--- config.mk ---
export PLATFORM = asap7
export DESIGN_NAME = game_state_ctrl
export DESIGN_NICKNAME = d
export VERILOG_FILES = /design/src/rtl/game_state_ctrl.sv
export SDC_FILE = /design/constraint.sdc
export NUM_CORES = 1
export LEC_CHECK = 0
export BUFFER_PORTS_ARGS = -buffer_cell BUFx2_ASAP7_75t_R
export CAP_MARGIN = 15
export CORE_MARGIN = 2.5
export CORE_UTILIZATION = 58
export CORNER = BC
export DETAILED_ROUTE_END_ITERATION = 8
export HOLD_SLACK_MARGIN = 6.0
export PLACE_DENSITY_LB_ADDON = 0.15
export SETUP_SLACK_MARGIN = 5.0
export SYNTH_ARGS = -nofsm -noshare
export SYNTH_HDL_FRONTEND = slang
export SYNTH_SLANG_ARGS = --single-unit
--- constraint.sdc ---
# times in ps, capacitances in fF
create_clock -name clk -period 190 [get_ports clk]
set_input_delay 9.5 -clock clk [delete_from_list [all_inputs] [get_ports clk]]
set_output_delay 9.5 -clock clk [all_outputs]
set_load 1 [all_outputs]
--- src/rtl/game_state_ctrl.sv ---
// Game-flow controller: sequences START -> GAME -> PLAYER_x -> START and
// commits every screen change on a vblank rising edge so the display never
// switches mid-frame. Also pulses game_rst on GAME entry and keeps scores.
module game_state_ctrl #(
    parameter int RESULT_FRAMES = 300,
    parameter int MIN_HOLD      = 60,
    parameter int SCORE_MAX     = 9
) (
    input  logic       clk,
    input  logic       rst,
    input  logic       btn_start,
    input  logic       p1_win,
    input  logic       p2_win,
    input  logic       vblnk,
    output logic [1:0] screen,
    output logic       game_rst,
    output logic [3:0] p1_score,
    output logic [3:0] p2_score
);

    localparam int CNT_W = $clog2(RESULT_FRAMES + 1);
    localparam logic [CNT_W-1:0] CNT_MAX   = CNT_W'(RESULT_FRAMES);
    localparam logic [CNT_W-1:0] CNT_HOLD  = CNT_W'(MIN_HOLD);
    localparam logic [CNT_W-1:0] CNT_ONE   = CNT_W'(1);
    localparam logic [3:0]       SCORE_TOP = 4'(SCORE_MAX);

    typedef enum logic [1:0] {
        START    = 2'd0,
        GAME     = 2'd1,
        PLAYER_1 = 2'd2,
        PLAYER_2 = 2'd3
    } state_t;

    state_t           state_q;
    state_t           req_state;
    logic             req_vld;
    logic [CNT_W-1:0] frame_cnt;
    logic             game_enter;

    logic btn_s1, btn_s2, btn_s3;
    logic start_pulse;
    logic vblnk_q;
    logic frame_tick;

    assign screen     = state_q;
    assign frame_tick = vblnk & ~vblnk_q;

    // Synchronize the raw button, register its rising edge, and delay vblank for edge detection.
    always_ff @(posedge clk or negedge rst) begin
        if (!rst) begin
            btn_s1      <= 1'b0;
            btn_s2      <= 1'b0;
            btn_s3      <= 1'b0;
            start_pulse <= 1'b0;
            vblnk_q     <= 1'b0;
        end else begin
            btn_s1      <= btn_start;
            btn_s2      <= btn_s1;
            btn_s3      <= btn_s2;
            start_pulse <= btn_s2 & ~btn_s3;
            vblnk_q     <= vblnk;
        end
    end

    // Screen FSM: latch one pending request, commit it on the next frame tick.
    always_ff @(posedge clk or negedge rst) begin
        if (!rst) begin
            state_q    <= START;
            req_state  <= START;
            req_vld    <= 1'b0;
            frame_cnt  <= '0;
            game_enter <= 1'b0;
            game_rst   <= 1'b0;
            p1_score   <= 4'd0;
            p2_score   <= 4'd0;
        end else begin
            game_enter <= 1'b0;
            game_rst   <= game_enter;
            if (frame_tick && req_vld) begin
                // Commit cycle: new requests seen now are against the old screen, so drop them.
                req_vld   <= 1'b0;
                frame_cnt <= '0;
                case (state_q)
                    START, GAME, PLAYER_1, PLAYER_2: begin
                        state_q <= req_state;
                        if (req_state == GAME) begin
                            game_enter <= 1'b1;
                        end
                        if (req_state == PLAYER_1 && p1_score < SCORE_TOP) begin
                            p1_score <= p1_score + 4'd1;
                        end
                        if (req_state == PLAYER_2 && p2_score < SCORE_TOP) begin
                            p2_score <= p2_score + 4'd1;
                        end
                    end
                    default: state_q <= START;
                endcase
            end else begin
                case (state_q)
                    START: begin
                        frame_cnt <= '0;
                        if (start_pulse && !req_vld) begin
                            req_state <= GAME;
                            req_vld   <= 1'b1;
                        end
                    end
                    GAME: begin
                        frame_cnt <= '0;
                        if (!req_vld) begin
                            if (p1_win) begin
                                req_state <= PLAYER_1;
                                req_vld   <= 1'b1;
                            end else if (p2_win) begin
                                req_state <= PLAYER_2;
                                req_vld   <= 1'b1;
                            end
                        end
                    end
                    PLAYER_1, PLAYER_2: begin
                        if (frame_tick && frame_cnt != CNT_MAX) begin
                            frame_cnt <= frame_cnt + CNT_ONE;
                        end
                        // Early button press before the minimum hold is simply not remembered.
                        if (!req_vld && (frame_cnt == CNT_MAX ||
                                         (start_pulse && frame_cnt >= CNT_HOLD))) begin
                            req_state <= START;
                            req_vld   <= 1'b1;
                        end
                    end
                    default: begin
                        // Unknown encoding: recover to START on the next frame tick.
                        req_vld <= 1'b0;
                        if (frame_tick) begin
                            state_q   <= START;
                            frame_cnt <= '0;
                        end
                    end
                endcase
            end
        end
    end

endmodule

==> results of run 1 <==
metrics by stage:
stage	power, W	util, %	setup slack (ps)	area, µm²
2_1_floorplan	0.0004137	-	12.15	21.39
3_3_place_gp	0.0004476	73.06	13.74	24.16
3_5_place_dp	0.0004510	73.06	11.85	24.16
4_1_cts	0.0005990	77.34	8.027	25.57
5_1_grt	0.0006196	77.38	5.483	25.59
6_report	0.0005973	77.38	10.06	25.59
logic make-up (layout without fill, tap and decap cells):
family          count (synthesis)  in the layout  synth area share, %
simple gates                   44             44                20.61
flops                          29             29                54.52
compound gates                 26             26                14.75
buf+inv                        23             62                5.857
xor+xnor                        5              5                4.049
other cells                     1             29               0.2169
worst max-delay path, stage by stage (launching register included):
cell         delay (ps)
DFFASRHQNx1          51
AOI21x1              16
OR3x1                28
OR3x2                31
XOR2x2               26
AND2x2               14
sequential cells by signal, indices dropped and copies added, names as in the netlist:
signal       count
screen           2
start_pulse      1
btn_s1           1
game_enter       1
game_rst         1
req_vld          1
vblnk_q          1
p2_score         4
req_state        2
btn_s2           1
btn_s3           1
frame_cnt        9
p1_score         4
what timing repair did:
item,4_1_cts,5_1_grt
setup endpoints to repair,0,1
endpoints found under the hold margin,34,0
resized for setup,0,1
hold buffers,10,0
power by group:
| group | switching, W | internal [W] | total, W |
|---|---|---|---|
| Sequential | 0.0000342 | 0.000207 | 0.000241 |
| Clock | 0.0000788 | 0.0000682 | 0.000147 |
| Combinational | 0.000114 | 0.0000959 | 0.000210 |
Yosys cell counts:
cell type,instances
AND2x2,5
AND3x1,8
AND4x1,1
AND5x1,2
AO211x2,1
AO21x1,5
AOI211x1,1
AOI21x1,5
BUFx6f,1
DFFASRHQNx1,29
INVx1,19
INVx2,2
INVx4,1
NAND2x1,9
NOR2x1,3
NOR3x1,1
OA211x2,2
OA21x2,6
OAI21x1,6
OR2x2,2
OR2x4,1
OR3x1,4
OR3x2,1
OR4x1,6
OR5x1,1
TIEHIx1,1
XNOR2x1,1
XNOR2x2,2
XOR2x2,2
worst paths after layout:
| check | slack [ps] | startpoint | end |
|---|---|---|---|
| min in group clk | 13 | vblnk | vblnk_q |
| max in group asynchronous | 159 | rst | frame_cnt[6] |
| hold / removal | 6 | rst | frame_cnt[8] |
| setup / recovery | 10 | vblnk_q | frame_cnt[7] |
| hold reg to reg | 31 | btn_s1 | btn_s2 |
| setup reg to reg | 10 | vblnk_q | frame_cnt[7] |
per-layer routing:
layer	share of wire, %	vias to the layer above
M4	11	11
M2	37	752
M6	0	0
M1	-	527
M3	49	71
M5	2.7	0
M7	0	-
cell usage in the layout, fill, tap and decap left out, types with 2 or more instances in the layout:
| cell | Yosys | layout |
|---|---|---|
| OA211x2 | 2 | 2 |
| INVx1 | 19 | 19 |
| DFFASRHQNx1 | 29 | 29 |
| INVx2 | 2 | 2 |
| AO21x1 | 5 | 5 |
| XNOR2x2 | 2 | 2 |
| AND3x1 | 8 | 8 |
| TIEHIx1 | 1 | 29 |
| XOR2x2 | 2 | 2 |
| AOI21x1 | 5 | 5 |
| OR3x2 | 1 | 2 |
| BUFx3 | 0 | 6 |
| OR3x1 | 4 | 3 |
| AND5x1 | 2 | 2 |
| OR2x2 | 2 | 2 |
| OAI21x1 | 6 | 6 |
| NAND2x1 | 9 | 9 |
| AND2x2 | 5 | 5 |
| OR4x1 | 6 | 6 |
| OA21x2 | 6 | 6 |
| NOR2x1 | 3 | 3 |
| BUFx2 | 0 | 32 |
cell type report:
| class | count | area [µm²] |
|---|---|---|
| tie cells | 29 | 1.268 |
| flip-flops and latches | 29 | 10.99 |
| multi-input cells | 75 | 7.961 |
| repair buffers | 32 | 2.420 |
| clock buffers | 7 | 0.6124 |
| inverters | 22 | 1.035 |
| fillers | 175 | 7.480 |
| well taps | 42 | 1.225 |
| clock inverters | 1 | 0.07290 |
==> results_dict.tcl, run 1 <==
set metrics [dict create \
    required_ps 213 \
    drt_iter0_drc 27 \
    ys_seq_elements 29 \
    grt_usage_pct 3.745 \
    crit_path_end_kind "register" \
    fp-row-count 21 \
    die_w_um 10.90 \
    fmax_ghz 5.558 \
    chipHeight_um 10.90 \
    numCtsBuffers 5 \
    hold-worst-slack_ps 6.168 \
    area_delta_synth_final_pct 26.90 \
    io_pins 17 \
    rsz0062_at_grt "no" \
    final_max_slew_viol_count 0 \
    seq_area_frac_synth_pct 54.52 \
    grt_first_pass_wirelength_um 592 \
    crit_fanout 4 \
    cts_num_sinks 29 \
    grt_util_m4_pct 2.126 \
    synth.top_cell.area_share_pct 54.52 \
    p_leak_nw 12.10 \
    cts_tree "done" \
    ir_drop_uv 14910 \
    yosys_warnings 1 \
    grt_max_degree 30 \
    m3_usage_pct 7.082 \
    grt_pass1_vias 1307 \
    hold_path.class "in2async" \
    min_period_ps 179.9 \
    viasPerCell 5.743 \
    place.gp.congestion 0.4925 \
    grt_util_m2_pct 8.099 \
    ys_top_cells_by_area "DFFASRHQNx1, INVx1, NAND2x1, AND3x1, OAI21x1" \
    final_hold_viol_count 0 \
    synth_cell_types 29 \
    gr-total-overflow 0 \
    io_buffers 16 \
    core_um2 33.07 \
    layout-drive-gt1-share_pct 33.85 \
    setup_tns_ps 0 \
    htreeDepth 2 \
    cts-root-buf "BUFx2" \
    detail_route.wl_per_cell_um 1.430 \
    postCtsSetupBuffers 0 \
    status "completed" \
    wl_m3_um 167 \
    finClkSkew_ps 2.538 \
    layout.cells.non_filler 237 \
    m4_length_um 37 \
    critPathKind "reg2reg" \
    antenna_left 0 \
    mappedNetlistArea_um2 20.16 \
    routedLengthm2_um 124 \
    drv_cap 0 \
    busiest_layer "M2" \
    clk_path_buf_depth 2 \
    fin_crit_sh_pct 94.70 \
    synth.avg_cell_area_um2 0.1575 \
    path_clk_slew_ps 20 \
    drc 0 \
    die_area_um2 118.7 \
    timing_worst_slew_pin_value_ps 98.30 \
    setup_viol 0 \
    start_util_pct 60.98 \
    synth_cells 128 \
    wirelength_um 339 \
    clock_latency_ps 36 \
    dr.pass1.iters 2 \
    dp.cells 219 \
    post-synth-top-area-cell "DFFASRHQNx1" \
    n_antenna_cell 0 \
    via_count 1361 \
    startpoint_type "register" \
    arrival_ps 203 \
    r2r_cells 5 \
    slew_headroom_pct 69.28 \
    final_net_count 200 \
    dpl.hpwl_um 266 \
    power_density_nw_per_um2 23340 \
]
(Power assumes the default switching activity.)
==> inputs of run 2 (changes only) <==
--- a/config.mk
+++ b/config.mk
@@ -5,10 +5,11 @@
 export SDC_FILE = /design/constraint.sdc
 export NUM_CORES = 1
 export LEC_CHECK = 0
+export ABC_AREA = 1
 export BUFFER_PORTS_ARGS = -buffer_cell BUFx2_ASAP7_75t_R
 export CAP_MARGIN = 15
 export CORE_MARGIN = 2.5
-export CORE_UTILIZATION = 58
+export CORE_UTILIZATION = 59
 export CORNER = BC
 export DETAILED_ROUTE_END_ITERATION = 8
 export HOLD_SLACK_MARGIN = 6.0
==> run 2 against run 1 <==
Die area increased by 9.3%; setup slack got worse by 0.81 ps; via count increased by 20%; register-to-register slack about the same; synthesized cell count increased by 33%; first-iteration DRC count increased by 7.4%; sequential power about the same; fmax decreased by 0.45%; critical path depth increased by 1; power increased by 15%; count of clock-buffer cells in the layout unchanged; critical path type unchanged; largest cell class is now multi-input combinational cells; highest routed layer unchanged.
==> results_dict.tcl, run 2 <==
set metrics [dict create \
    final_area_um2 29.71 \
    wl_m3_um 226 \
    ys_seq_elements 29 \
    viasPerCell 5.790 \
    final_hold_viol_count 0 \
    cts-root-buf "BUFx2" \
    grt_usage_pct 4.257 \
    layout_commonest_cell "BUFx2" \
    place_area_um2 27.94 \
    grt_first_pass_wirelength_um 690 \
    hold_path.class "in2async" \
    critical-path-top-delay-family "simple AND/OR/NAND/NOR gates" \
    die_w_um 11.39 \
    top_layer "M5" \
    reg_top3 "frame_cnt (9), p1_score (4), p2_score (4)" \
    post-synth-top-area-cell "DFFASRHQNx1" \
    detail_route.wl_per_cell_um 1.544 \
    m4_length_um 56 \
    min_period_ps 180.7 \
    dr.pass1.iters 2 \
    finClkSkew_ps 2.812 \
    crit_buf_inv 1 \
    seqPwrFrac_pct 35.2 \
    post-route-util_pct 79.18 \
    synth.avg_cell_area_um2 0.1419 \
    rsz0062_at_grt "no" \
    required_ps 215 \
    chipHeight_um 11.39 \
    wirelength_um 434 \
    drc 0 \
    ir_drop_uv 6721 \
    intPower_w 0.0003854 \
    final_max_slew_viol_count 0 \
    fp-row-count 22 \
    area_delta_synth_final_pct 23.22 \
    startpoint_type "register" \
    htreeDepth 2 \
    cts_num_sinks 29 \
    ys_top_cells_by_area "DFFASRHQNx1, NOR2x1, XOR2x2, INVx1, AO21x1" \
    place.gp.congestion 0.5111 \
    layout-drive-gt1-share_pct 34.60 \
    io_buffers 16 \
    core_um2 37.53 \
    setup_tns_ps 0 \
    cp_cell_sequence "INVx2 > AND3x4 > AND3x1 > NAND2x1 > NOR2x1 > XOR2x2" \
    synth_cells 170 \
    final_net_count 242 \
    slew_headroom_pct 69.18 \
    drt_iter0_drc 29 \
    yosys_warnings 1 \
    largest_reg_flops 9 \
    critPathKind "reg2reg" \
    crit_path_end_kind "register" \
    mappedNetlistArea_um2 24.12 \
    setup_viol 0 \
    n_antenna_cell 0 \
    fmax_ghz 5.533 \
    synth_cell_types 28 \
    cts_tree "done" \
    synth.top_cell.area_share_pct 45.59 \
    arrival_ps 206 \
    antenna_left 0 \
    clock_power_share_pct 21.8 \
    start_util_pct 64.26 \
    gr-total-overflow 0 \
    timing_worst_slew_pin_value_ps 98.64 \
    grt_max_degree 30 \
    fin_crit_sh_pct 95.13 \
    grt_pass1_vias 1432 \
    die_area_um2 129.8 \
    clock_latency_ps 37 \
    cpPeakStageDelay_ps 56 \
    via_count 1627 \
    path_clk_slew_ps 21 \
    yosysMostFrequentCell "DFFASRHQNx1" \
    nFillCells 183 \
    combPwrFrac_pct 43.0 \
    dpl.hpwl_um 315.8 \
    drv_cap 0 \
    power_density_nw_per_um2 23190 \
    final_cell_mix "BUFx2, DFFASRHQNx1, TIEHIx1" \
    crit_fanout 5 \
    cp_slowest_cell "DFFASRHQNx1" \
    p_sw_share_pct 44.06 \
    regMostFlops "frame_cnt" \
    synthFlopType "DFFASRHQNx1" \
    p_leak_nw 15.63 \
    clk_path_buf_depth 2 \
    numCtsBuffers 5 \
    io_pins 17 \
    routedLengthm2_um 142 \
    switching_power_w 0.0003036 \
    ys_async_sr_fraction_pct 100.0 \
    status "completed" \
    seq_area_frac_synth_pct 45.59 \
    synth_commonest_cells "DFFASRHQNx1, INVx1, NOR2x1" \
]
-- run 2: worst paths after layout --
| check | from | end | slack, ps | cells after the start |
|---|---|---|---|---|
| min in group clk | vblnk | vblnk_q | 10 | 4 |
| worst min register to register | game_enter | game_rst | 31 | 1 |
| worst min-delay path | rst | frame_cnt[4] | 4 | 3 |
| worst max register to register | req_vld | p1_score[1] | 9 | 6 |
| max in group asynchronous | rst | frame_cnt[2] | 158 | 3 |
| worst max-delay path | req_vld | p1_score[1] | 9 | 6 |
-- run 2: power groups by stage --
stage               registers, W  logic (W)  clock network, W
floorplan               0.000248   0.000234                 0
global placement        0.000246   0.000267                 0
detailed placement      0.000247   0.000273                 0
CTS                     0.000242   0.000278          0.000151
global route            0.000244   0.000309          0.000161
finish                  0.000243   0.000296          0.000150
-- run 2: logic make-up after synthesis --
| family | share of synthesized area (%) |
|---|---|
| and+or+nand+nor | 26.36 |
| buffers and inverters | 8.464 |
| AOI/OAI and AO/OA | 13.42 |
| DFF | 45.59 |
| xor gates and xnor gates | 5.985 |
| other | 0.1814 |
-- run 2: repair_timing --
item	CTS	global route
resized for setup	0	3
endpoints found under the hold margin	34	0
hold buffers	9	0
setup buffers	0	2
setup endpoints to repair	0	12
-- run 2: stage by stage --
step	power, W	hold slack [ps]	setup WS, ps	instances
final	0.0006890	4.319	9.256	281
after global routing	0.0007141	7.121	5.182	281
after CTS	0.0006700	7.276	5.120	278
after detailed placement	0.0005200	10.67	8.155	261
after global placement	0.0005130	10.71	9.700	261
after floorplan	0.0004821	-7.404	10.12	198
-- run 2: cell type report --
cell class,count,area [µm²],area share (%)
Clock inverter,1,0.07290,0.2453
Clock buffer,7,0.6124,2.061
Inverter,35,1.764,5.937
Timing Repair Buffer,32,2.435,8.194
Tie cell,29,1.268,4.269
Tap cell,44,1.283,4.318
Sequential cell,29,10.99,37.00
Multi-Input combinational cell,104,11.28,37.98
-- run 2: worst reg2reg max path, stage delays in order (launching register included) --
cell and delay, ps:
DFFASRHQNx1 56, INVx2 16, AND3x4 25, AND3x1 21, NAND2x1 16, NOR2x1 11
XOR2x2 25
-- run 2: routing by layer --
layer  up-vias  track usage [%]
M6           0                0
M7           -                0
M3         106            8.611
M5           0            1.070
M1         619                -
M2         885            8.627
M4          17            2.381
==> inputs of run 3 (changes only) <==
==> constraint.sdc (replaced) <==
# times in ps, capacitances in fF
create_clock -name clk -period 190 [get_ports clk]
set_input_delay 0 -clock clk [delete_from_list [all_inputs] [get_ports clk]]
set_output_delay 0 -clock clk [all_outputs]
set_load 1 [all_outputs]
==> run 3 against run 2 <==
Critical endpoint unchanged; sequential power barely moved; critical path depth stayed put; via count up 0.43%; die area stayed put; clock skew is 0.076 ps higher; sequential share of layout area is 0.27 points lower; combinational power is essentially flat; flip-flop and latch count is the same.
==> results_dict.tcl, run 3 (same netlist as run 2, synthesis figures left out) <==
set metrics [dict create \
    fp-row-count 22 \
    grt_usage_pct 4.267 \
    cpPeakStageDelay_ps 55 \
    place_area_um2 27.94 \
    grt_first_pass_wirelength_um 695 \
    final_cell_mix "BUFx2, DFFASRHQNx1, TIEHIx1" \
    crit_cells 6 \
    critical-path-top-delay-family "simple AND/OR/NAND/NOR gates" \
    regArea_um2 10.99 \
    die_w_um 11.39 \
    fmax_ghz 5.522 \
    layout_commonest_cell "BUFx2" \
    layout-drive-gt1-share_pct 35.42 \
    min_period_ps 181.1 \
    r2r_cells 6 \
    core_um2 37.53 \
    path_clk_slew_ps 21 \
    ir_drop_uv 6953 \
    setup_viol 0 \
    n_antenna_cell 0 \
    drt_iter0_drc 27 \
    setup_tns_ps 0 \
    viasPerCell 5.754 \
    routedLengthm2_um 145 \
    die_area_um2 129.8 \
    reg2reg_to "p1_score[1]" \
    via_count 1634 \
    rrSetupSlack_ps 9 \
    htreeDepth 2 \
    multi_input_comb_area_um2 11.28 \
    gr-total-overflow 0 \
    rsz0062_at_grt "no" \
    power_density_nw_per_um2 23110 \
    reg_top3 "frame_cnt (9), p1_score (4), p2_score (4)" \
    regToRegStartpoint "req_vld" \
    grt_pass1_vias 1460 \
    chipHeight_um 11.39 \
    cts_num_sinks 29 \
    area_delta_synth_final_pct 24.12 \
    m4_length_um 50 \
    p_leak_nw 15.81 \
    crit_buf_inv 1 \
    required_ps 215 \
    drv_cap 0 \
    crit_fanout 5 \
    crit_path_end_kind "register" \
    status "completed" \
    grt_max_degree 30 \
    start_util_pct 64.26 \
    timing_worst_slew_pin_value_ps 101.4 \
    dr.pass1.iters 2 \
    cp_slowest_cell "DFFASRHQNx1" \
    wirelength_um 439 \
    cp_cell_sequence "INVx2 > AND3x4 > AND3x1 > NAND2x1 > NOR2x1 > XOR2x2" \
    place_ws_ps 8.155 \
    dp.cells 261 \
    nFillCells 185 \
    io_buffers 16 \
    clock_latency_ps 37 \
    startpoint_type "register" \
    layout_setup_ws_ps 8.905 \
    antenna_left 0 \
    clk_path_buf_depth 2 \
    fin_crit_sh_pct 95.31 \
    final_hold_viol_count 0 \
    finClkSkew_ps 2.889 \
    place.gp.congestion 0.5111 \
    detail_route.wl_per_cell_um 1.546 \
    cts-root-buf "BUFx2" \
    layout.cells.non_filler 284 \
    slew_headroom_pct 68.33 \
    dpl.hpwl_um 315.8 \
    final_net_count 245 \
    final_area_um2 29.93 \
    hold_path.class "in2async" \
    wl_m3_um 235 \
    io_pins 17 \
    drc 0 \
    final_max_slew_viol_count 0 \
    arrival_ps 206 \
    cts_tree "done" \
    numCtsBuffers 5 \
    largest_reg_flops 9 \
    critPathKind "reg2reg" \
    regMostFlops "frame_cnt" \
]
[run 3: metal layers]
| metal | up-vias | GRT usage, % | share of wire, % |
|---|---|---|---|
| M7 | - | 0 | 0 |
| M4 | 14 | 2.413 | 11 |
| M6 | 0 | 0 | 0 |
| M2 | 900 | 8.541 | 33 |
| M5 | 0 | 1.070 | 1.6 |
| M3 | 95 | 8.707 | 54 |
| M1 | 625 | - | - |
[run 3: final cells by class]
class | instances | area share (%)
inverter | 35 | 5.894
sequential | 29 | 36.73
tie | 29 | 4.238
tap | 44 | 4.286
clock inverter | 1 | 0.2435
timing repair buffer | 35 | 8.865
clock buffer | 7 | 2.046
multi-input combinational | 104 | 37.70
[run 3: stage by stage]
step	power [W]	utilization (%)	hold WS [ps]
finish	0.0006917	79.76	6.034
global route	0.0007160	79.76	9.376
CTS	0.0006713	78.59	6.883
detailed placement	0.0005200	74.44	1.173
global placement	0.0005130	74.44	1.208
floorplan	0.0004821	-	-16.90
[run 3: worst max path at each step]
stage | endpoint | slack, ps | startpoint
after floorplan | frame_cnt[7] | 10 | frame_cnt[6]
after global placement | p1_score[1] | 10 | req_vld
final | p1_score[1] | 9 | req_vld
after global routing | p1_score[1] | 5 | req_vld
after CTS | frame_cnt[7] | 5 | frame_cnt[0]
after detailed placement | frame_cnt[8] | 8 | frame_cnt[0]
[run 3: worst register-to-register path, stage by stage (launching register included)]
cell and delay [ps]:
DFFASRHQNx1 55, INVx2 16, AND3x4 25, AND3x1 21
NAND2x1 16, NOR2x1 11, XOR2x2 25
[run 3: timing repair]
| item | 4_1_cts | 5_1_grt |
|---|---|---|
| gates resized for setup | 0 | 3 |
| hold buffers | 12 | 0 |
| endpoints found under the setup margin | 0 | 12 |
| hold endpoints to repair | 36 | 0 |
| setup buffers | 0 | 2 |
[run 3: report_power, final]
part | total [W] | internal, W | switching (W)
Sequential | 0.000241 | 0.000208 | 0.0000335
Combinational | 0.000299 | 0.000110 | 0.000189
Clock | 0.000151 | 0.0000683 | 0.0000830
